$ cat src/rtl/uart_tx_serializer.sv
// UART transmitter: takes bytes over an AXI-Stream handshake and serialises them LSB first (8N1/8N2).
// Optional parity bit after the data bits when UART_TX_PARITY_EN is defined (PARITY_ODD selects odd/even).
module uart_tx_serializer #(
    parameter int CLKS_PER_BIT = 868,
    parameter int STOP_BITS    = 1,
    parameter int PARITY_ODD   = 0
) (
    input  logic       clk,
    input  logic       rst,
    input  logic [7:0] s_axis_tdata,
    input  logic       s_axis_tvalid,
    output logic       s_axis_tready,
    output logic       uart_txd,
    output logic       busy
);

    // state  | meaning
    // IDLE   | line high, s_axis_tready=1, waiting for a byte
    // START  | start bit (txd=0)
    // DATA   | eight data bits, LSB first
    // PARITY | parity bit (only with UART_TX_PARITY_EN)
    // STOP   | STOP_BITS stop bits (txd=1)
    localparam logic [2:0] IDLE   = 3'd0;
    localparam logic [2:0] START  = 3'd1;
    localparam logic [2:0] DATA   = 3'd2;
`ifdef UART_TX_PARITY_EN
    localparam logic [2:0] PARITY = 3'd3;
`endif
    localparam logic [2:0] STOP   = 3'd4;

    localparam int            CW        = $clog2(CLKS_PER_BIT);
    localparam logic [CW-1:0] CNT_LAST  = CW'(CLKS_PER_BIT - 1);
    localparam logic          STOP_LAST = (STOP_BITS == 2);

    if (CLKS_PER_BIT < 2 || STOP_BITS < 1 || STOP_BITS > 2 || PARITY_ODD < 0 || PARITY_ODD > 1)
    begin : g_param_check
        $error("uart_tx_serializer: illegal parameter value");
    end

    logic [2:0]    state;
    logic [CW-1:0] baud_cnt;
    logic [2:0]    bit_idx;
    logic [7:0]    shreg;
    logic          stop_idx;
    logic          bit_done;
`ifdef UART_TX_PARITY_EN
    logic          parity_bit;
`endif

    assign bit_done = (baud_cnt == CNT_LAST);

    // Baud counter runs only inside a frame and restarts at every bit boundary.
    always_ff @(posedge clk or negedge rst) begin
        if (!rst) begin
            baud_cnt <= '0;
        end else if (state == IDLE || bit_done) begin
            baud_cnt <= '0;
        end else begin
            baud_cnt <= baud_cnt + CW'(1);
        end
    end

    always_ff @(posedge clk or negedge rst) begin
        if (!rst) begin
            state         <= IDLE;
            bit_idx       <= '0;
            shreg         <= '0;
            stop_idx      <= 1'b0;
            uart_txd      <= 1'b1;
            s_axis_tready <= 1'b0;
            busy          <= 1'b0;
`ifdef UART_TX_PARITY_EN
            parity_bit    <= 1'b0;
`endif
        end else begin
            case (state)
                IDLE: begin
                    if (s_axis_tready && s_axis_tvalid) begin
                        state         <= START;
                        shreg         <= s_axis_tdata;
                        uart_txd      <= 1'b0;
                        busy          <= 1'b1;
                        s_axis_tready <= 1'b0;
`ifdef UART_TX_PARITY_EN
                        parity_bit    <= (^s_axis_tdata) ^ 1'(PARITY_ODD);
`endif
                    end else begin
                        uart_txd      <= 1'b1;
                        s_axis_tready <= 1'b1;
                    end
                end
                START: begin
                    if (bit_done) begin
                        state    <= DATA;
                        bit_idx  <= '0;
                        uart_txd <= shreg[0];
                        shreg    <= {1'b0, shreg[7:1]};
                    end
                end
                DATA: begin
                    if (bit_done) begin
                        if (bit_idx == 3'd7) begin
`ifdef UART_TX_PARITY_EN
                            state    <= PARITY;
                            uart_txd <= parity_bit;
`else
                            state    <= STOP;
                            uart_txd <= 1'b1;
                            stop_idx <= 1'b0;
`endif
                        end else begin
                            bit_idx  <= bit_idx + 3'd1;
                            uart_txd <= shreg[0];
                            shreg    <= {1'b0, shreg[7:1]};
                        end
                    end
                end
`ifdef UART_TX_PARITY_EN
                PARITY: begin
                    if (bit_done) begin
                        state    <= STOP;
                        uart_txd <= 1'b1;
                        stop_idx <= 1'b0;
                    end
                end
`endif
                STOP: begin
                    if (bit_done) begin
                        if (stop_idx == STOP_LAST) begin
                            state         <= IDLE;
                            busy          <= 1'b0;
                            s_axis_tready <= 1'b1;
                        end else begin
                            stop_idx <= 1'b1;
                        end
                    end
                end
                default: begin
                    state         <= IDLE;
                    uart_txd      <= 1'b1;
                    busy          <= 1'b0;
                    s_axis_tready <= 1'b0;
                end
            endcase
        end
    end

endmodule
$ cat config.mk
export PLATFORM = ihp-sg13g2
export DESIGN_NAME = uart_tx_serializer
export DESIGN_NICKNAME = d
export VERILOG_FILES = /design/src/rtl/uart_tx_serializer.sv
export SDC_FILE = /design/constraint.sdc
export NUM_CORES = 1
export LEC_CHECK = 0
export BUFFER_PORTS_ARGS = -buffer_cell sg13g2_buf_4
export CAP_MARGIN = 5
export CORE_AREA = 25 25 93 96
export DETAILED_ROUTE_END_ITERATION = 12
export DIE_AREA = 0 0 118 121
export GPL_ROUTABILITY_DRIVEN = 0
export HOLD_SLACK_MARGIN = 0.08
export PLACE_DENSITY = 0.74
export SLEW_MARGIN = 10
export SYNTH_ARGS = -nofsm -noshare
export SYNTH_HDL_FRONTEND = slang
export SYNTH_SLANG_ARGS = --single-unit
export TNS_END_PERCENT = 100
$ cat constraint.sdc
create_clock -name clk -period 2.2 [get_ports clk]
set_input_delay 0.44 -clock clk [delete_from_list [all_inputs] [get_ports clk]]
set_output_delay 0.44 -clock clk [all_outputs]
set_load 0.01 [all_outputs]
==> run metrics, run 1 <==
Post-Synthesis Cells 132; HP Class flop to flop; worst vdd ir 1350 uV; Worst EP required 2.30 ns; final-report hold violation count 0; max-fanout violation count 0; Synth cell types 26; WL/cell 24.0 microns; status finished, final reports clean; die area 14300 sq um; CTS Hold Bufs 0; Final Skew 0.00580 ns; leakage dissipation 129 nW; CP Class flop to flop; top-count cell post-synth dfrbpq_1; global-route wire length before repair 6.20 mm; TritonCTS Sinks 27; Routed Antenna Nets 0; DP HPWL 2.73 mm; RSZ-0062 raised after global routing false; Ys Warns 1; share of layout cells above drive strength 1 13.7%; maximum clock frequency 0.675 GHz; Main synth FF type dfrbpq_1; Worst Tran Pin Value 0.333 ns; CTS resizes 0; critical path startpoint category flop; Final Setup Violations 0; row count 18; Vias 947; reg2reg setup slack 0.72 ns; capture point of the worst reg-to-reg path shreg[5]; Critical Path Sink Type flop; Critical R2R Launch baud_cnt[0]; initial antenna violation count 0; sequential fraction of the synthesis area 53.6%; Pwr Total 1.20 mW; syn nets 143; Yosys top cell area share 53.6%; final wirelength 3.67 mm; synth-to-layout area growth 9.42%; chip height 121 microns; Tmin final 1.48 ns; Die W 118 microns; Well-Tap Cells 0; Final Cycle Share 67.4%; Num CTS Buffers 5; core area 4570 sq um; hold path start shreg[7]; PortBufs 13; Clock Latency Late Sink 0.21 ns; worst-case reg-to-reg path depth 6; cell area after synthesis 2470 sq um; vias per cell 6.19; 1st-iter DRT viols 98; commonest cells in the netlist dfrbpq_1 (27), mux2_1 (15), nor2_1 (13); Reg clk slew, reported paths 0.08 ns; Synth area leaders dfrbpq_1 (54%), mux2_1 (11%), nor2_1 (3.8%); CTS tree built; Hold Crit Depth 2; nets 165; FF+latch count, synth 27; Data arrival, critical path 1.58 ns; Slew Viols, Final 0; setup bufs post-CTS 0; number of global-route vias before repair 1024; # H-tree levels 2; cell accounting for the most synthesized area dfrbpq_1; residual DRC count 0; n_diodes 0; largest net degree at the start of global routing 9; setup total negative slack 0 ns; Clock Tree Root buf_2; CP Max Fanout 7; io pins 14; max cap viols 0; clk buf depth 2; Hold EP shreg[7]; max_slew headroom 86.7%; PD cells 445 nW/um^2; Avg Inst Size Synth 18.7 sq um; Starting Density 53.9%; fill cell count 247; global router's overall resource usage 3.98%; TritonRoute pass-1 iters 4; GRT overflow 0
-- cell usage in the layout (no fill, tap or decap), drive strengths merged --
master   n
a21o     1
a21oi    7
a22oi    3
and2     4
and4     2
buf     25
dfrbpq  27
inv      6
mux2    15
nand2   10
nand2b   3
nand3    3
nand3b   1
nand4    3
nor2    14
nor2b    4
nor3     4
nor4     1
o21ai    6
or2      4
xnor2    4
xor2     6
-- per-stage QoR --
step                      hold WS (ns)  instances  instance area [sq um]  setup slack [ns]  utilization (%)
after floorplan                  0.276        132                   2470             0.962                -
after global placement           0.296        147                   2650             0.710             57.9
after detailed placement         0.292        147                   2650             0.658             57.9
after CTS                        0.322        153                   2700             0.712             59.0
after global routing             0.354        153                   2700             0.566             59.0
final                            0.322        153                   2700             0.718             59.0
-- layer usage --
metal	wire length, microns	track usage, %	vias to the layer above
Metal1	-	-	514
Metal2	2030	10.2	429
Metal3	1610	6.24	4
Metal4	22	0	0
Metal5	0	0	-
-- power by group --
| group | internal (mW) | switching (mW) |
|---|---|---|
| Clock | 0.0472 | 0.0987 |
| Sequential | 0.811 | 0.0634 |
| Combinational | 0.110 | 0.0703 |
-- critical path, cell delays in order, from the launching register on --
cell and delay (ns):
dfrbpq_1 0.26, nand4_1 0.14, nor4_2 0.29, a21oi_1 0.15, nor2_2 0.14, buf_1 0.19
mux2_1 0.19
-- registers in the layout, summed over array words and instances, names as in the netlist --
signal	flops
baud_cnt	10
bit_idx	3
busy	1
s_axis_tready	1
shreg	8
state	3
uart_txd	1
-- kinds of logic after synthesis --
kind of cell    Yosys count  share of synthesized area, %
compound gates           17                          6.62
xor+xnor                 10                          5.89
flops                    27                          53.6
simple gates             53                          19.4
buf+inv                  10                          3.46
mux                      15                          11.0
-- worst max-delay path by stage --
stage / from / cells after the start / slack, ns / endpoint
finish: baud_cnt[0] / 6 / 0.72 / shreg[5]
global route: baud_cnt[0] / 6 / 0.57 / shreg[5]
CTS: baud_cnt[0] / 6 / 0.71 / shreg[6]
detailed placement: s_axis_tvalid / 7 / 0.66 / shreg[6]
global placement: s_axis_tvalid / 7 / 0.71 / shreg[3]
floorplan: s_axis_tvalid / 5 / 0.96 / shreg[0]
-- layout make-up --
class                      instances  area (sq um)  share of cell area [%]
clock inverter                     1          5.44                   0.202
timing repair buffer              20           240                    8.88
sequential                        27          1320                    49.0
inverter                           5          27.2                    1.01
multi-input combinational         95          1060                    39.2
clock buffer                       5          45.4                    1.68
Power figures use the tool's default switching activity.
==> run 2: changes to the inputs <==
--- a/config.mk
+++ b/config.mk
@@ -7,12 +7,12 @@
 export LEC_CHECK = 0
 export BUFFER_PORTS_ARGS = -buffer_cell sg13g2_buf_4
 export CAP_MARGIN = 5
-export CORE_AREA = 25 25 93 96
+export CORE_AREA = 25 25 95 98
 export DETAILED_ROUTE_END_ITERATION = 12
-export DIE_AREA = 0 0 118 121
+export DIE_AREA = 0 0 120 123
 export GPL_ROUTABILITY_DRIVEN = 0
 export HOLD_SLACK_MARGIN = 0.08
-export PLACE_DENSITY = 0.74
+export PLACE_DENSITY = 0.73
 export SLEW_MARGIN = 10
 export SYNTH_ARGS = -nofsm -noshare
 export SYNTH_HDL_FRONTEND = slang
==> constraint.sdc (replaced) <==
create_clock -name clk -period 1.25 [get_ports clk]
set_input_delay 0.25 -clock clk [delete_from_list [all_inputs] [get_ports clk]]
set_output_delay 0.25 -clock clk [all_outputs]
set_load 0.01 [all_outputs]
==> run metrics, run 2 (same netlist as run 1, synthesis figures left out) <==
status finished, final reports clean (unchanged); Seq pwr share 71.3% (was 72.8%); Vias 1006 (was 947); row count 18 (unchanged); leakage dissipation 137 nW (was 129 nW); setup total negative slack 0 ns (unchanged); Worst Tran Pin Value 0.226 ns (was 0.333 ns); clock share of power 12.3% (was 12.2%); core area 4700 sq um (was 4570 sq um); Final Skew 0.00914 ns (was 0.00580 ns); max cap viols 0 (unchanged); Routed Antenna Nets 0 (unchanged); WL/cell 23.2 microns (was 24.0 microns); final-report hold violation count 0 (unchanged); internal power 1.71 mW (was 968 uW); io pins 14 (unchanged); Worst EP required 1.34 ns (was 2.30 ns); clk buf depth 2 (unchanged); GRT overflow 0 (unchanged); DP HPWL 2.90 mm (was 2.73 mm); hold path start s_axis_tdata[7] (was shreg[7]); largest register by flop count baud_cnt (unchanged); Final Setup Violations 0 (unchanged); number of global-route vias before repair 1063 (was 1024); final wirelength 3.79 mm (was 3.67 mm); critical path startpoint category flop (unchanged); PortBufs 13 (unchanged); worst vdd ir 3350 uV (was 1350 uV); # H-tree levels 2 (unchanged); cell family with most CP delay simple AND/OR/NAND/NOR gates (unchanged); n_diodes 0 (unchanged); global router's overall resource usage 3.88% (was 3.98%); Crit path buffers/inverters 1 (unchanged); share of layout cells above drive strength 1 16.0% (was 13.7%); Critical Path Sink Type flop (unchanged); combinational share of power 16.4% (was 15.0%); CP max-delay cell dfrbpq_2 (was nor4_2); Clock Latency Late Sink 0.21 ns (about the same); commonest non-fill, non-tap cell in the layout dfrbpq_1 (unchanged); largest net degree at the start of global routing 9 (unchanged); TritonCTS Sinks 27 (unchanged); Well-Tap Cells 0 (unchanged); origin of the worst setup path state[1] (was baud_cnt[0]); final worst slack 0.0687 ns (was 0.718 ns); CP Max Fanout 5 (was 7); wl on Metal2 2.23 mm (was 2.03 mm); Critical R2R Launch state[1] (was baud_cnt[0]); CP cell instances nor2b_2 > and2_1 > and4_1 > nor2_2 > buf_1 > mux2_1 (was nand4_1 > nor4_2 > a21oi_1 > nor2_2 > buf_1 > mux2_1); Final Cycle Share 94.5% (was 67.4%); Slew Viols, Final 0 (unchanged); CTS resizes 0 (unchanged); largest registers baud_cnt x10, shreg x8 (unchanged); nets 175 (was 165); setup bufs post-CTS 0 (unchanged); HP Class input pin to flop (was flop to flop); net switching power 415 uW (was 232 uW); max_slew headroom 91.0% (was 86.7%); switching portion of total power 19.5% (was 19.4%); residual DRC count 0 (unchanged); Clock Tree Root buf_2 (unchanged); Post-Place Worst Slack 0.0686 ns (was 0.658 ns); TritonRoute pass-1 iters 4 (unchanged); multi-input logic area 1060 sq um (unchanged); global-route wire length before repair 6.46 mm (was 6.20 mm); Starting Density 52.4% (was 53.9%); CP Class flop to flop (unchanged); synth-to-layout area growth 13.0% (was 9.42%); die area 14800 sq um (was 14300 sq um); Worst path max stage delay 0.23 ns (was 0.29 ns); RSZ-0062 raised after global routing true (was false); PD cells 764 nW/um^2 (was 445 nW/um^2); Reg clk slew, reported paths 0.08 ns (about the same); chip height 123 microns (was 121 microns); Metal3 routed WL 1.52 mm (was 1.61 mm); register area 1330 sq um (was 1320 sq um); Metal4 routed WL 34 microns (was 22 microns); vias per cell 6.17 (was 6.19); CTS Hold Bufs 0 (unchanged); Die W 120 microns (was 118 microns); number of flip-flops in the largest register 10 (unchanged); initial antenna violation count 0 (unchanged); 1st-iter DRT viols 127 (was 98); max-fanout violation count 0 (unchanged); Tmin final 1.18 ns (was 1.48 ns); Num CTS Buffers 5 (unchanged); fill cell count 242 (was 247); Pwr Total 2.13 mW (was 1.20 mW); CTS tree built (unchanged); maximum clock frequency 0.847 GHz (was 0.675 GHz); Data arrival, critical path 1.27 ns (was 1.58 ns); most frequent cells in the layout dfrbpq_1 (25), mux2_1 (15), buf_4 (14), buf_1 (14), nor2_1 (13) (was dfrbpq_1 (27), mux2_1 (15), nor2_1 (13), buf_4 (13), nand2_1 (10))
-- run 2: metal layers --
metal   track usage (%)  share of wire [%]  vias up
Metal1                -                  -      534
Metal2             10.2                 59      463
Metal3             5.75                 40        9
Metal4                0               0.90        0
Metal5                0                  0        -
-- run 2: path summary, 6_finish.rpt --
check                               to  slack [ns]  depth (start not counted)
max                           shreg[2]        0.07                          6
min                           shreg[7]        0.20                          3
max reg2reg                   shreg[2]        0.07                          6
min reg2reg                   shreg[7]        0.32                          2
max in group asynchronous  baud_cnt[8]        0.71                          2
min in group asynchronous     shreg[6]        0.24                          1
-- run 2: cell type report --
| cell class | instances | share of cell area (%) |
|---|---|---|
| timing repair buffer | 30 | 11.6 |
| inverter | 5 | 0.977 |
| sequential | 27 | 47.6 |
| clock inverter | 1 | 0.195 |
| multi-input combinational | 95 | 38.0 |
| clock buffer | 5 | 1.63 |
-- run 2: per-stage QoR --
step / instance area, sq um / hold slack [ns] / util (%) / instances
after floorplan: 2470 / 0.276 / - / 132
after global placement: 2730 / 0.294 / 58.0 / 157
after detailed placement: 2730 / 0.302 / 58.0 / 157
after CTS: 2780 / 0.195 / 59.1 / 163
after global routing: 2790 / 0.192 / 59.2 / 163
final: 2790 / 0.198 / 59.2 / 163
-- run 2: power groups by stage --
stage	clock, mW	sequential [mW]	combinational (mW)
floorplan	0	1.53	0.223
detailed placement	0	1.54	0.351
global route	0.300	1.53	0.388
CTS	0.267	1.52	0.354
finish	0.261	1.52	0.349
global placement	0	1.53	0.335
-- run 2: worst reg2reg max path: cells and delay by family (launching register included) --
kind                   cells  stage delay, ns
DFF                        1            0.23
buffers and inverters      1            0.13
muxes                      1            0.16
and+or+nand+nor            4            0.54
==> run 3: changes to the inputs <==
--- a/config.mk
+++ b/config.mk
@@ -7,12 +7,13 @@
 export LEC_CHECK = 0
 export BUFFER_PORTS_ARGS = -buffer_cell sg13g2_buf_4
 export CAP_MARGIN = 5
-export CORE_AREA = 25 25 95 98
+export CORE_AREA = 25 25 94 97
+export CTS_BUF_LIST = sg13g2_buf_8
 export DETAILED_ROUTE_END_ITERATION = 12
-export DIE_AREA = 0 0 120 123
+export DIE_AREA = 0 0 119 122
 export GPL_ROUTABILITY_DRIVEN = 0
 export HOLD_SLACK_MARGIN = 0.08
-export PLACE_DENSITY = 0.73
+export PLACE_DENSITY = 0.75
 export SLEW_MARGIN = 10
 export SYNTH_ARGS = -nofsm -noshare
 export SYNTH_HDL_FRONTEND = slang
==> run metrics, run 3 (same netlist as run 1, synthesis figures left out) <==
HP Class input pin to flop (unchanged); worst vdd ir 3020 uV (was 3350 uV); n_diodes 0 (unchanged); final wirelength 3.77 mm (was 3.79 mm); number of flip-flops in the largest register 10 (unchanged); residual DRC count 0 (unchanged); Die W 119 microns (was 120 microns); die area 14500 sq um (was 14800 sq um); Seq pwr share 64.3% (was 71.3%); combinational share of power 14.5% (was 16.4%); clk buf depth 2 (unchanged); max cap viols 0 (unchanged); nets 175 (unchanged); largest registers baud_cnt x10, shreg x8 (unchanged); leakage dissipation 127 nW (was 137 nW); # H-tree levels 2 (unchanged); Reg clk slew, reported paths 0.03 ns (was 0.08 ns); vias per cell 6.09 (was 6.17); Vias 993 (was 1006); capture point of the worst reg-to-reg path shreg[2] (unchanged); initial antenna violation count 0 (unchanged); Layout Cells excl Fill 163 (unchanged); Worst path max stage delay 0.21 ns (was 0.23 ns); commonest non-fill, non-tap cell in the layout dfrbpq_1 (unchanged); DP HPWL 2.98 mm (was 2.90 mm); Worst Tran Pin Value 0.234 ns (was 0.226 ns); PD cells 837 nW/um^2 (was 764 nW/um^2); internal power 1.94 mW (was 1.71 mW); reg2reg setup slack 0.11 ns (was 0.07 ns); Post-Place Worst Slack 0.0820 ns (was 0.0686 ns); Critical R2R Launch baud_cnt[5] (was state[1]); Clock Tree Root buf_8 (was buf_2); Final Skew 0.00163 ns (was 0.00914 ns); most frequent cells in the layout dfrbpq_1 (27), mux2_1 (15), buf_1 (15) (was dfrbpq_1 (25), mux2_1 (15), buf_4 (14), buf_1 (14), nor2_1 (13)); design area 2850 sq um (was 2790 sq um); chip height 122 microns (was 123 microns); CP max-delay cell dfrbpq_1 (was dfrbpq_2); 1st-iter DRT viols 79 (was 127); RSZ-0062 raised after global routing false (was true); fill cell count 243 (was 242); Metal4 routed WL 64 microns (was 34 microns); CP cell instances nand4_1 > nor4_2 > a21oi_1 > nor2_2 > buf_1 > mux2_1 (was nor2b_2 > and2_1 > and4_1 > nor2_2 > buf_1 > mux2_1); Placed Instances 157 (unchanged); Clock Latency Late Sink 0.14 ns (was 0.21 ns); global router's overall resource usage 4.03% (was 3.88%); PortBufs 13 (unchanged); Num CTS Buffers 5 (unchanged); Slew Viols, Final 0 (unchanged); Post-Place Cell Area 2720 sq um (was 2730 sq um); WHS 0.279 ns (was 0.198 ns); Well-Tap Cells 0 (unchanged); origin of the worst setup path baud_cnt[5] (was state[1]); row count 18 (unchanged); GRT overflow 0 (unchanged); Final Setup Violations 0 (unchanged); final-report hold violation count 0 (unchanged); wl on Metal2 2.08 mm (was 2.23 mm); Hold Crit Depth 3 (unchanged); WL/cell 23.1 microns (was 23.2 microns); switching portion of total power 18.5% (was 19.5%); max_slew headroom 90.7% (was 91.0%); critical path startpoint category flop (unchanged); largest register by flop count baud_cnt (unchanged); Worst EP required 1.28 ns (was 1.34 ns); clock share of power 21.2% (was 12.3%); Final Cycle Share 91.5% (was 94.5%); TritonCTS Sinks 27 (unchanged); Hold EP shreg[7] (unchanged); Tmin final 1.14 ns (was 1.18 ns); Crit path buffers/inverters 1 (unchanged); max-fanout violation count 0 (unchanged); largest net degree at the start of global routing 9 (unchanged); global-route wire length before repair 6.18 mm (was 6.46 mm); Critical Path Sink Type flop (unchanged); number of global-route vias before repair 1012 (was 1063); core area 4640 sq um (was 4700 sq um); TritonRoute pass-1 iters 4 (unchanged); io pins 14 (unchanged); setup total negative slack 0 ns (unchanged); share of layout cells above drive strength 1 14.1% (was 16.0%); synth-to-layout area growth 15.5% (was 13.0%); CTS tree built (unchanged); CP Class flop to flop (unchanged); CP Max Fanout 4 (was 5); Metal3 routed WL 1.62 mm (was 1.52 mm); final worst slack 0.107 ns (was 0.0687 ns); status finished, final reports clean (unchanged); maximum clock frequency 0.875 GHz (was 0.847 GHz); net switching power 442 uW (was 415 uW); Starting Density 53.2% (was 52.4%); worst-case reg-to-reg path depth 6 (unchanged); Data arrival, critical path 1.17 ns (was 1.27 ns); cell family with most CP delay simple AND/OR/NAND/NOR gates (unchanged); hold path start s_axis_tdata[7] (unchanged); Routed Antenna Nets 0 (unchanged)
run 3: changes by cell type in the layout (fill, tap and decap cells not counted):
cell,change
buf_8,+5
buf_2,-5
buf_4,-1
dfrbpq_2,-2
buf_1,+1
dfrbpq_1,+2
run 3: final cells by class:
type	instances	area [sq um]	area share, %
Sequential cell	27	1320	46.5
Multi-Input combinational cell	95	1060	37.2
Timing Repair Buffer	30	316	11.1
Clock buffer	5	118	4.14
Inverter	5	27.2	0.956
Clock inverter	1	5.44	0.191
run 3: worst max-delay path by stage:
stage	to	slack, ns	cells after the start
after floorplan	shreg[0]	0.17	5
after global placement	shreg[4]	0.09	7
after detailed placement	shreg[4]	0.08	7
after CTS	shreg[4]	0.08	6
after global routing	shreg[0]	0.003	6
final	shreg[2]	0.11	6
run 3: what timing repair did:
item | 4_1_cts | 5_1_grt
setup endpoints to repair | 0 | 5
resized for setup | 0 | 2
hold buffers | 0 | 0
setup buffers | 0 | 0
run 3: power by group through the flow:
| stage | Clock (mW) | Combinational, mW | Sequential [mW] |
|---|---|---|---|
| 2_1_floorplan | 0 | 0.223 | 1.53 |
| 3_3_place_gp | 0 | 0.336 | 1.53 |
| 3_5_place_dp | 0 | 0.345 | 1.55 |
| 4_1_cts | 0.516 | 0.349 | 1.53 |
| 5_1_grt | 0.549 | 0.390 | 1.55 |
| 6_report | 0.505 | 0.346 | 1.53 |
run 3: stage by stage:
step	total power, mW	util [%]
floorplan	1.76	-
global placement	1.87	58.6
detailed placement	1.89	58.6
CTS	2.40	61.3
global route	2.49	61.4
finish	2.38	61.4
run 3: worst register-to-register path: stages, from the launching register on:
cell and delay, ns:
dfrbpq_1 0.21, nand4_1 0.15, nor4_2 0.15, a21oi_1 0.12, nor2_2 0.08, buf_1 0.13, mux2_1 0.18
run 3: per-layer routing:
| metal | vias up | GRT usage [%] | share of wire (%) |
|---|---|---|---|
| Metal4 | 0 | 0 | 1.7 |
| Metal3 | 18 | 6.36 | 43 |
| Metal1 | 535 | - | - |
| Metal5 | - | 0 | 0 |
| Metal2 | 440 | 10.3 | 55 |
